==> src/rtl/bus_term_fifo.sv <==
// Per-terminal first-word-fall-through source FIFO feeding one bus terminal's pndng/D_pop,
// with a selectable overflow policy and saturating overflow/underflow event counters.
module bus_term_fifo #(
  parameter int pckg_sz    = 16,
  parameter int depth      = 8,
  parameter int AF_LVL     = 6,
  parameter int OVF_POLICY = 0,
  parameter int CNT_W      = 8
) (
  input  logic                     clk,
  input  logic                     reset,
  input  logic                     in_push,
  input  logic [pckg_sz-1:0]       in_data,
  output logic                     pndng,
  output logic [pckg_sz-1:0]       D_pop,
  input  logic                     pop,
  output logic                     full,
  output logic                     almost_full,
  output logic [$clog2(depth):0]   count,
  output logic [CNT_W-1:0]         ovf_cnt,
  output logic [CNT_W-1:0]         udf_cnt
);

  localparam int AW = $clog2(depth);
  localparam logic [AW:0] DEPTH_C = depth[AW:0];
  localparam logic [AW:0] AF_C    = AF_LVL[AW:0];
  localparam logic [CNT_W-1:0] CNT_MAX = '1;

  logic [pckg_sz-1:0] mem [depth];
  logic [AW-1:0]      rd_ptr_reg, wr_ptr_reg;
  logic [AW:0]        count_reg, count_next;
  logic [CNT_W-1:0]   ovf_reg, udf_reg;
  logic               empty, is_full, wr_en, rd_en, ovf_evt, udf_evt;

  // A full FIFO still takes a push when the same cycle's pop frees a slot; otherwise
  // the policy decides between dropping the new word and evicting the oldest one.
  always_comb begin
    empty      = (count_reg == '0);
    is_full    = (count_reg == DEPTH_C);
    udf_evt    = pop & empty;
    ovf_evt    = in_push & is_full & ~pop;
    wr_en      = in_push & (~is_full | pop | (OVF_POLICY != 0));
    rd_en      = (pop & ~empty) | (ovf_evt & (OVF_POLICY != 0));
    count_next = count_reg + {{AW{1'b0}}, wr_en} - {{AW{1'b0}}, rd_en};
  end

  always_ff @(posedge clk or posedge reset) begin
    if (reset) begin
      rd_ptr_reg <= '0;
      wr_ptr_reg <= '0;
      count_reg  <= '0;
      ovf_reg    <= '0;
      udf_reg    <= '0;
    end else begin
      if (wr_en) wr_ptr_reg <= wr_ptr_reg + AW'(1);
      if (rd_en) rd_ptr_reg <= rd_ptr_reg + AW'(1);
      count_reg <= count_next;
      if (ovf_evt && ovf_reg != CNT_MAX) ovf_reg <= ovf_reg + CNT_W'(1);
      if (udf_evt && udf_reg != CNT_MAX) udf_reg <= udf_reg + CNT_W'(1);
    end
  end

  // Storage is deliberately not reset; the pointers alone define validity.
  always_ff @(posedge clk) begin
    if (wr_en && !reset) mem[wr_ptr_reg] <= in_data;
  end

  assign pndng       = ~empty;
  assign D_pop       = empty ? '0 : mem[rd_ptr_reg];
  assign full        = is_full;
  assign almost_full = (count_reg >= AF_C);
  assign count       = count_reg;
  assign ovf_cnt     = ovf_reg;
  assign udf_cnt     = udf_reg;

endmodule

==> config.mk <==
export PLATFORM = asap7
export DESIGN_NAME = bus_term_fifo
export DESIGN_NICKNAME = d
export VERILOG_FILES = /design/src/rtl/bus_term_fifo.sv
export SDC_FILE = /design/constraint.sdc
export NUM_CORES = 1
export LEC_CHECK = 0
export BUFFER_PORTS_ARGS = -buffer_cell BUFx4_ASAP7_75t_R
export CORE_UTILIZATION = 65
export CORNER = BC
export CTS_CLUSTER_DIAMETER = 25
export CTS_CLUSTER_SIZE = 20
export DETAILED_ROUTE_END_ITERATION = 6
export HOLD_SLACK_MARGIN = 10.0
export PLACE_DENSITY_LB_ADDON = 0.15
export SETUP_SLACK_MARGIN = 40.0
export SYNTH_ARGS = -nofsm -noshare
export SYNTH_HDL_FRONTEND = slang
export SYNTH_SLANG_ARGS = --single-unit
==> constraint.sdc <==
# times in ps, capacitances in fF
create_clock -name clk -period 590 [get_ports clk]
set_input_delay 59 -clock clk [delete_from_list [all_inputs] [get_ports clk]]
set_output_delay 59 -clock clk [all_outputs]
set_load 1 [all_outputs]
==> results of run 1 <==
==> layer usage <==
layer / vias up / wire, um / global-route usage (%)
M2: 4297 / 802 / 27.4
M1: 2934 / - / -
M6: 0 / 0 / 0
M7: - / 0 / 0
M4: 61 / 259 / 3.41
M3: 516 / 1180 / 26.3
M5: 0 / 38 / 2.43
==> path summary, 6_finish.rpt <==
path	end	cells past startpoint	startpoint
setup / recovery	D_pop[14]	5	rd_ptr_reg[1]$_DFFE_PP0P_
hold / removal	mem[0][4]$_DFFE_PP_	2	in_data[4]
setup reg to reg	mem[3][14]$_DFFE_PP_	4	count[0]$_DFF_PP0_
hold reg to reg	udf_cnt[7]$_DFFE_PP0P_	1	udf_cnt[7]$_DFFE_PP0P_
max in group asynchronous	udf_cnt[0]$_DFFE_PP0P_	2	reset
min in group asynchronous	ovf_cnt[7]$_DFFE_PP0P_	2	reset
==> cell families after synthesis <==
| group | Yosys count | synth area share, % |
|---|---|---|
| xor gates and xnor gates | 15 | 2.17 |
| and+or+nand+nor | 197 | 16.9 |
| other | 1 | 0.0394 |
| DFF | 154 | 42.5 |
| buffers and inverters | 155 | 8.78 |
| AOI/OAI and AO/OA | 318 | 29.4 |
| adders and majority gates | 1 | 0.184 |
==> power groups by stage <==
stage / registers, mW / logic (mW) / clock network [mW]
2_1_floorplan: 0.875 / 0.842 / 0
3_3_place_gp: 0.905 / 0.992 / 0
3_5_place_dp: 0.910 / 1.01 / 0
4_1_cts: 0.897 / 1.01 / 0.394
5_1_grt: 0.908 / 1.05 / 0.406
6_report: 0.897 / 1.01 / 0.394
==> metrics by stage <==
stage               cell area, um^2  setup slack [ps]
floorplan                       112               367
global placement                116               262
CTS                             121               202
finish                          121               187
global route                    121               182
detailed placement              116               255
==> synth_stat cells (all sizes together), types with 13 or more instances <==
| library cell | number | share of area [%] |
|---|---|---|
| NAND2 | 72 | 5.8 |
| INV | 93 | 3.7 |
| DFFASRHQN | 26 | 8.9 |
| AOI21 | 67 | 7.0 |
| OA211 | 32 | 3.4 |
| AO21 | 131 | 11 |
| OR3 | 40 | 3.2 |
| XNOR2 | 13 | 1.9 |
| OA21 | 83 | 7.6 |
| BUF | 62 | 5.0 |
| AND3 | 36 | 2.8 |
| DFFHQN | 128 | 34 |
==> layout make-up <==
class | instances | area share (%)
repair buffers | 62 | 5.27
multi-input cells | 531 | 44.6
tie cells | 26 | 0.939
flip-flops and latches | 154 | 39.0
clock inverters | 8 | 0.530
well taps | 96 | 2.31
inverters | 93 | 3.42
clock buffers | 24 | 3.98
==> metrics.txt, run 1 <==
post-layout minimum cycle time about 400 ps; Power Dens Cells around 19,000 mW/mm^2; ant diodes 0; Static Leak about 71 nW; Syn Area/Cell approximately 0.13 um^2; RSZ-0062 raised after global routing false; IO Count 59; First-pass DRT Iterations 4; Avg Vias per Cell 7.86; Initial Util between 60% and 70%; flop and latch count out of synthesis 154; max reg flops approximately 130; clock share of power between 10% and 20%; commonest non-fill, non-tap cell in the layout DFFHQNx1; Clk Tree Root Cell BUFx4; Seq/Total Area, Yosys 42.5%; Power Internal 1.58 mW; Antenna Violating Nets Remaining 0; Max Clk Rate 2.48 GHz; Clk Latency, worst-skew pair between 60 and 70 ps; Worst Path Buf+Inv 2; switching power 727 uW; switching share of power between 30% and 40%; Clock Tree Buf Depth 2; Fillers slightly below 900; Seq pwr share just under 40%; MaxCap Viol Count 0; Final Slew Violations 0; CP max FO 48; Final Cycle Share roughly two thirds; grt total ovfl 0; WS Path Type reg -> out; Die W approximately 15 um; DR WL/cell between 2 and 2.5 um; r2r setup slk 275 ps; Tightest Pin Transition between 150 and 200 ps; cts repair resizes 0; commonest non-fill, non-tap cells in the layout 128 x DFFHQNx1, 91 x AO21x1, 89 x INVx1, 83 x OA21x2, 70 x NAND2x1; htree depth 4; largest net degree at the start of global routing 57; Post-Syn Area 111 um^2; warnings from Yosys 1; Worst Path Required 531 ps; Synth Flop Type DFFHQNx1; final hold violations 0; crit path launch type register; Arrival @ worst endpoint around 340 ps; hold slack about 18 ps; Yosys cell types 35; cell breakdown of the critical path BUFx6f, OA211x2, AO21x1, OA21x2, BUFx4; TritonCTS clock tree built; Final setup viols 0; die area 227 um^2; Post-synth ARST share ~17%; area grow syn2layout 9.16%; Hold WC Path Type in -> reg; Pwr Total around 2.3 mW; Slowest cell on crit path DFFASRHQNx1; # DRC 0; vias between 7,000 and 8,000; Logic pwr share between 40 and 50%; drt initial violations between 150 and 200; row cnt between 40 and 50; Total Wirelength 2280 um; area of the core 169 um^2; clk_skew about 8.3 ps; Die Span Y roughly 15 um; clock slew at reported path FFs roughly 12 ps; element type at the critical path end output port; GPL Wtd Cong roughly 0.56; CTS Hold Bufs 0; Post-Layout Cell Count about 1,000; GRT Util Overall between 10 and 15%; Nets slightly above 900; Post-Syn Instances 841; area of the multi-input gates 54.0 um^2; first-pass GRT wire length about 3600 um; Placed Cells 962; DP HPWL around 1500 um; Post-CTS Setup Bufs 0; final core utilization 71.8%; register area between 40 and 50 um^2; worst relative slew slack roughly two fifths; layout cell share with drive strength beyond 1 31.7%; CTS buffer count 17; Port-buffer cells 58; vias in the first global route around 7,200; Max VDD drop 4.25 mV; Biggest register mem; status complete, no violations; clk sink count roughly 150; setup_tns 0 ps; cell family with most CP delay flip-flops; CP peak stage delay about 110 ps
Note: power is estimated with default switching activity, not from simulation.
==> inputs of run 2 (changes only) <==
--- a/config.mk
+++ b/config.mk
@@ -6,7 +6,7 @@
 export NUM_CORES = 1
 export LEC_CHECK = 0
 export BUFFER_PORTS_ARGS = -buffer_cell BUFx4_ASAP7_75t_R
-export CORE_UTILIZATION = 65
+export CORE_UTILIZATION = 55
 export CORNER = BC
 export CTS_CLUSTER_DIAMETER = 25
 export CTS_CLUSTER_SIZE = 20
==> constraint.sdc (replaced) <==
# times in ps, capacitances in fF
create_clock -name clk -period 329 [get_ports clk]
set_input_delay 32.9 -clock clk [delete_from_list [all_inputs] [get_ports clk]]
set_output_delay 32.9 -clock clk [all_outputs]
set_load 1 [all_outputs]
==> run 2 against run 1 <==
  * Sequential power grew 77%
  * Clock skew is 4.3 ps lower
  * Worst setup slack got worse by 130 ps
  * Combinational power rose by 87%
==> metrics.txt, run 2 (same netlist as run 1, synthesis figures left out) <==
element type at the critical path end output port; CP peak stage delay 42 ps (-69 ps); largest net degree at the start of global routing 51 (-11%); Die Span Y 16.2 um (+7.6%); Clk Tree Root Cell BUFx4; Final setup viols 0 (unchanged); # DRC 0 (unchanged); Nets 960 (+6.0%); Clock Tree Buf Depth 2 (unchanged); Avg Vias per Cell 7.60 (-3.2%); CTS buffer count 17 (unchanged); DR WL/cell 2.31 um (+0.62%); max reg flops 128 (unchanged); worst relative slew slack 69.7% (+28 points); area grow syn2layout 14.0%; clock slew at reported path FFs 12 ps (about the same); Die W 16.2 um (+7.6%); vias 8,022 (+2.7%); clk sink count 154 (unchanged); Tightest Pin Transition 96.9 ps (-89.0 ps); area of the core 199 um^2 (+18%); post-layout minimum cycle time 276 ps; layout cell share with drive strength beyond 1 35.8% (+4.0 points); vias in the first global route 7,421 (+3.2%); setup_tns 0 ps (unchanged); ant diodes 0 (unchanged); TritonCTS clock tree built; final hold violations 0 (unchanged); CP max FO 40 (-17%); Hold WC Path Type in -> reg; Total Wirelength 2440 um (+6.8%); RSZ-0062 raised after global routing false; drt initial violations 145 (-24%); commonest non-fill, non-tap cell in the layout DFFHQNx1; MaxCap Viol Count 0 (unchanged); Power Dens Cells 33,400 mW/mm^2 (+76%); Arrival @ worst endpoint 243 ps (-101 ps); final core utilization 63.7% (-8.1 points); Max Clk Rate approximately 3.6 GHz; GPL Wtd Cong 0.550 (-1.7%); commonest non-fill, non-tap cells in the layout 128 x DFFHQNx1, 91 x AO21x1, 89 x INVx1, 83 x OA21x2, 70 x NAND2x1; Max VDD drop 8.43 mV (+98%); Port-buffer cells 58 (unchanged); Final Slew Violations 0 (unchanged); Biggest register mem; Initial Util 55.9% (-9.9 points); Clk Latency, worst-skew pair 62 ps (-3 ps); row cnt 52 (+8.3%); DP HPWL 1490 um (+1.3%); clk_skew 4.02 ps (-4.31 ps); Static Leak 75.4 nW (+6.1%); GRT Util Overall 11.3% (-1.0 points); status complete, no violations; grt total ovfl 0 (unchanged); first-pass GRT wire length 3770 um (+5.9%); Antenna Violating Nets Remaining 0 (unchanged); crit path launch type register; Worst Path Required 296 ps (-235 ps); cell breakdown of the critical path BUFx6f, BUFx10, NAND2x1, OA211x2, AO21x1, OA21x2, BUFx4; IO Count 59 (unchanged); htree depth 4 (unchanged); die area 263 um^2 (+16%); First-pass DRT Iterations 4 (unchanged); Slowest cell on crit path DFFASRHQNx1; Final Cycle Share between 80 and 90%; WS Path Type reg -> out
## run 2: cell count changes in the layout (fill, tap and decap cells not counted), sizes merged
cell,previous run,this run
INV,101,96
BUF,86,144
## run 2: per-layer routing
metal	global-route usage, %	routed length [um]	up-vias
M1	-	-	3041
M2	25.6	941	4463
M3	23.8	1220	464
M4	3.00	220	54
M5	2.14	48	0
M6	0	0	0
M7	0	0	-
## run 2: what timing repair did
item / CTS / global route
setup buffers: 0 / 3
hold endpoints to repair: 139 / 0
hold buffers: 38 / 0
pin swaps: 0 / 1
resized for setup: 5 / 17
endpoints found under the setup margin: 16 / 16
cloned: 0 / 2
## run 2: path summary, 6_finish.rpt
kind	slack [ps]	end	start	depth (start not counted)
setup / recovery	53	D_pop[2]	rd_ptr_reg[1]$_DFFE_PP0P_	7
hold / removal	13	wr_ptr_reg[0]$_DFFE_PP0P_	in_push	3
setup reg to reg	80	mem[3][3]$_DFFE_PP_	count[0]$_DFF_PP0_	4
hold reg to reg	42	udf_cnt[7]$_DFFE_PP0P_	udf_cnt[7]$_DFFE_PP0P_	1
max in group asynchronous	283	rd_ptr_reg[1]$_DFFE_PP0P_	reset	4
min in group asynchronous	22	ovf_cnt[6]$_DFFE_PP0P_	reset	4
## run 2: critical path, delay by kind of cell, from the launching register on
| kind | cells | cell delay, ps |
|---|---|---|
| AND/OR/NAND/NOR | 1 | 8 |
| flip-flops | 1 | 42 |
| buffers and inverters | 3 | 59 |
| AO/OA/AOI/OAI | 3 | 61 |
## run 2: area by class of cell
type | count | area [um^2]
fillers | 1039 | 72.2
multi-input cells | 531 | 54.2
flip-flops and latches | 154 | 47.2
repair buffers | 116 | 11.0
clock buffers | 28 | 5.63
inverters | 93 | 4.14
well taps | 104 | 3.03
tie cells | 26 | 1.14
clock inverters | 3 | 0.219
## run 2: through the flow
stage	instances	power, mW	cell area [um^2]	worst slack, ps	hold slack, ps
floorplan	866	3.08	112	111	36.5
global route	1055	4.35	126	44.4	10.1
global placement	981	3.40	117	89.5	40.6
finish	1055	4.23	126	53.1	12.8
detailed placement	981	3.43	117	83.7	41.4
CTS	1050	4.18	125	39.4	10.6
## run 2: power breakdown
group | internal (mW) | switching (mW) | total, mW
Combinational | 1.11 | 0.776 | 1.89
Sequential | 1.33 | 0.256 | 1.59
Clock | 0.479 | 0.273 | 0.752
==> inputs of run 3 (changes only) <==
--- a/config.mk
+++ b/config.mk
@@ -6,7 +6,7 @@
 export NUM_CORES = 1
 export LEC_CHECK = 0
 export BUFFER_PORTS_ARGS = -buffer_cell BUFx4_ASAP7_75t_R
-export CORE_UTILIZATION = 55
+export CORE_UTILIZATION = 61
 export CORNER = BC
 export CTS_CLUSTER_DIAMETER = 25
 export CTS_CLUSTER_SIZE = 20
==> constraint.sdc (replaced) <==
# times in ps, capacitances in fF
create_clock -name clk -period 287 [get_ports clk]
set_input_delay 28.7 -clock clk [delete_from_list [all_inputs] [get_ports clk]]
set_output_delay 28.7 -clock clk [all_outputs]
set_load 1 [all_outputs]
==> run 3 against run 2 <==
  * Die area shrank 8.7%
  * Sequential cell count is the same
  * Clock power grew 19%
  * Critical path type unchanged
  * Register-to-register slack lost 24 ps
  * Wire length grew 13%
  * Global-route usage grew 2.2 points
  * Largest cell class unchanged
  * Final area grew 5.2%
  * Sequential share of layout area shrank 1.8 points
  * Clock skew grew 1.1 ps
==> metrics.txt, run 3 (same netlist as run 1, synthesis figures left out) <==
Hold WC Path Type in -> reg; clk_skew 5.14 ps (+1.12 ps); clk sink count 154 (unchanged); clock slew at reported path FFs 12 ps (about the same); Final Cycle Share between 90% and 100%; GRT Util Overall 13.4% (+2.2 points); Max Clk Rate 3.67 GHz; Die Span Y 15.5 um (-4.4%); commonest non-fill, non-tap cell in the layout DFFHQNx1; Initial Util 62.4% (+6.5 points); CTS buffer count 17 (unchanged); post-layout minimum cycle time about 270 ps; Static Leak 81.9 nW (+8.7%); Die W 15.5 um (-4.4%); Arrival @ worst endpoint 244 ps (about the same); Worst Path Required 258 ps (-38 ps); CP Launch Point rd_ptr_reg[1]$_DFFE_PP0P_; GPL Wtd Cong 0.552 (+0.25%); Port-buffer cells 58 (unchanged); Final Slew Violations 0 (unchanged); Worst Hold Launch in_data[4]; commonest non-fill, non-tap cells in the layout 128 x DFFHQNx1, 91 x AO21x1, 89 x INVx1, 83 x OA21x2, 70 x NAND2x1; Max VDD drop 10.1 mV (+20%); element type at the critical path end output port; # DRC 0 (unchanged); RSZ-0062 raised after global routing true; final core utilization 74.8% (+11 points); htree depth 4 (unchanged); status complete, no violations; WS Path Type reg -> out; vias 8,626 (+7.5%); die area 240 um^2 (-8.7%); Clock Tree Buf Depth 2 (unchanged); Antenna Violating Nets Remaining 0 (unchanged); crit path launch type register; area of the core 178 um^2 (-10%); GRT Max-Usage Layer M2; GRT M3 Usage 28.3% (+4.5 points); first-pass GRT wire length 4130 um (+9.3%); Clk Latency, worst-skew pair 64 ps (+2 ps); drt initial violations 136 (-6.2%); ant diodes 0 (unchanged); IO Count 59 (unchanged); First-pass DRT Iterations 4 (unchanged); row cnt 49 (-5.8%); Clk Tree Root Cell BUFx4; DR WL/cell 2.53 um (+9.7%); Avg Vias per Cell 7.92 (+4.2%); MaxCap Viol Count 0 (unchanged); setup_tns 0 ps (unchanged); grt total ovfl 0 (unchanged); largest net degree at the start of global routing 43 (-16%); Tightest Pin Transition 102 ps (+5.37 ps); M2 usage 30.3% (+4.6 points); Power Dens Cells 39,500 mW/mm^2 (+18%); max reg flops 128 (unchanged); Biggest register mem; Post-Layout Cell Count 1,089 (+3.2%); hold slack 13.1 ps (+0.336 ps); Fillers 831 (-20%); Pwr Total 5.26 mW (+24%); area grow syn2layout 19.9%; GR Layer Usage M4 4.35% (+1.3 points); Nets 999 (+4.1%); Total Wirelength 2760 um (+13%); layout cell share with drive strength beyond 1 38.3% (+2.6 points); worst relative slew slack 68.0% (-1.7 points); vias in the first global route 7,885 (+6.3%); CP max FO 21 (-48%); DP HPWL 1500 um (+0.46%); FF-to-FF Start count[0]$_DFF_PP0_; Placed Cells 975 (-0.61%); Final setup viols 0 (unchanged); TritonCTS clock tree built; final hold violations 0 (unchanged)
run 3: cell types whose count changed in the layout (fill, tap and decap cells not counted), moves of 2 or more:
cell and delta:
BUFx12 -2, BUFx12f +7, BUFx16f +4, BUFx2 +12, BUFx24 +2, BUFx3 +6, BUFx4 -11, BUFx4f +2
BUFx6f +16, INVx3 +3
run 3: repair_timing:
action,CTS,global route
gates resized for setup,19,31
setup buffers,15,2
hold endpoints to repair,144,7
hold buffers,47,4
endpoints found under the setup margin,17,17
cloned,6,8
pin swaps,2,18
run 3: critical path, stage by stage, from the launching register on:
cell and delay (ps):
DFFASRHQNx1 44, BUFx6f 24, BUFx4f 28, OA211x2 26, AO21x1 17, OA21x2 17
BUFx4 18
run 3: cell type report:
| type | instances | area [um^2] | area share, % |
|---|---|---|---|
| Timing Repair Buffer | 154 | 17.2 | 13.0 |
| Multi-Input combinational cell | 532 | 54.4 | 40.9 |
| Sequential cell | 154 | 47.2 | 35.5 |
| Inverter | 93 | 4.14 | 3.11 |
| Clock inverter | 7 | 0.539 | 0.406 |
| Clock buffer | 25 | 5.53 | 4.15 |
| Tap cell | 98 | 2.86 | 2.15 |
| Tie cell | 26 | 1.14 | 0.855 |
run 3: per-stage QoR:
step	area [um^2]	worst slack [ps]
6_report	133	14.7
3_5_place_dp	117	59.0
3_3_place_gp	117	63.7
4_1_cts	130	20.8
5_1_grt	133	10.4
2_1_floorplan	112	68.9
run 3: worst paths after layout:
path | endpoint | slack [ps] | cells after the start
max reg2reg | mem[7][11]$_DFFE_PP_ | 55 | 5
min reg2reg | ovf_cnt[7]$_DFFE_PP0P_ | 42 | 1
max | D_pop[2] | 15 | 6
min in group asynchronous | ovf_cnt[6]$_DFFE_PP0P_ | 19 | 5
max in group asynchronous | udf_cnt[4]$_DFFE_PP0P_ | 246 | 5
min | mem[7][4]$_DFFE_PP_ | 13 | 4
run 3: power breakdown:
group	total (mW)	internal [mW]	switching, mW
clock network	0.894	0.560	0.334
registers	1.80	1.53	0.276
logic	2.56	1.52	1.04
run 3: metal layers:
metal / vias up / routed length [um]
M7: - / 0
M4: 72 / 407
M3: 788 / 1400
M2: 4645 / 897
M6: 0 / 0
M1: 3121 / -
M5: 0 / 54
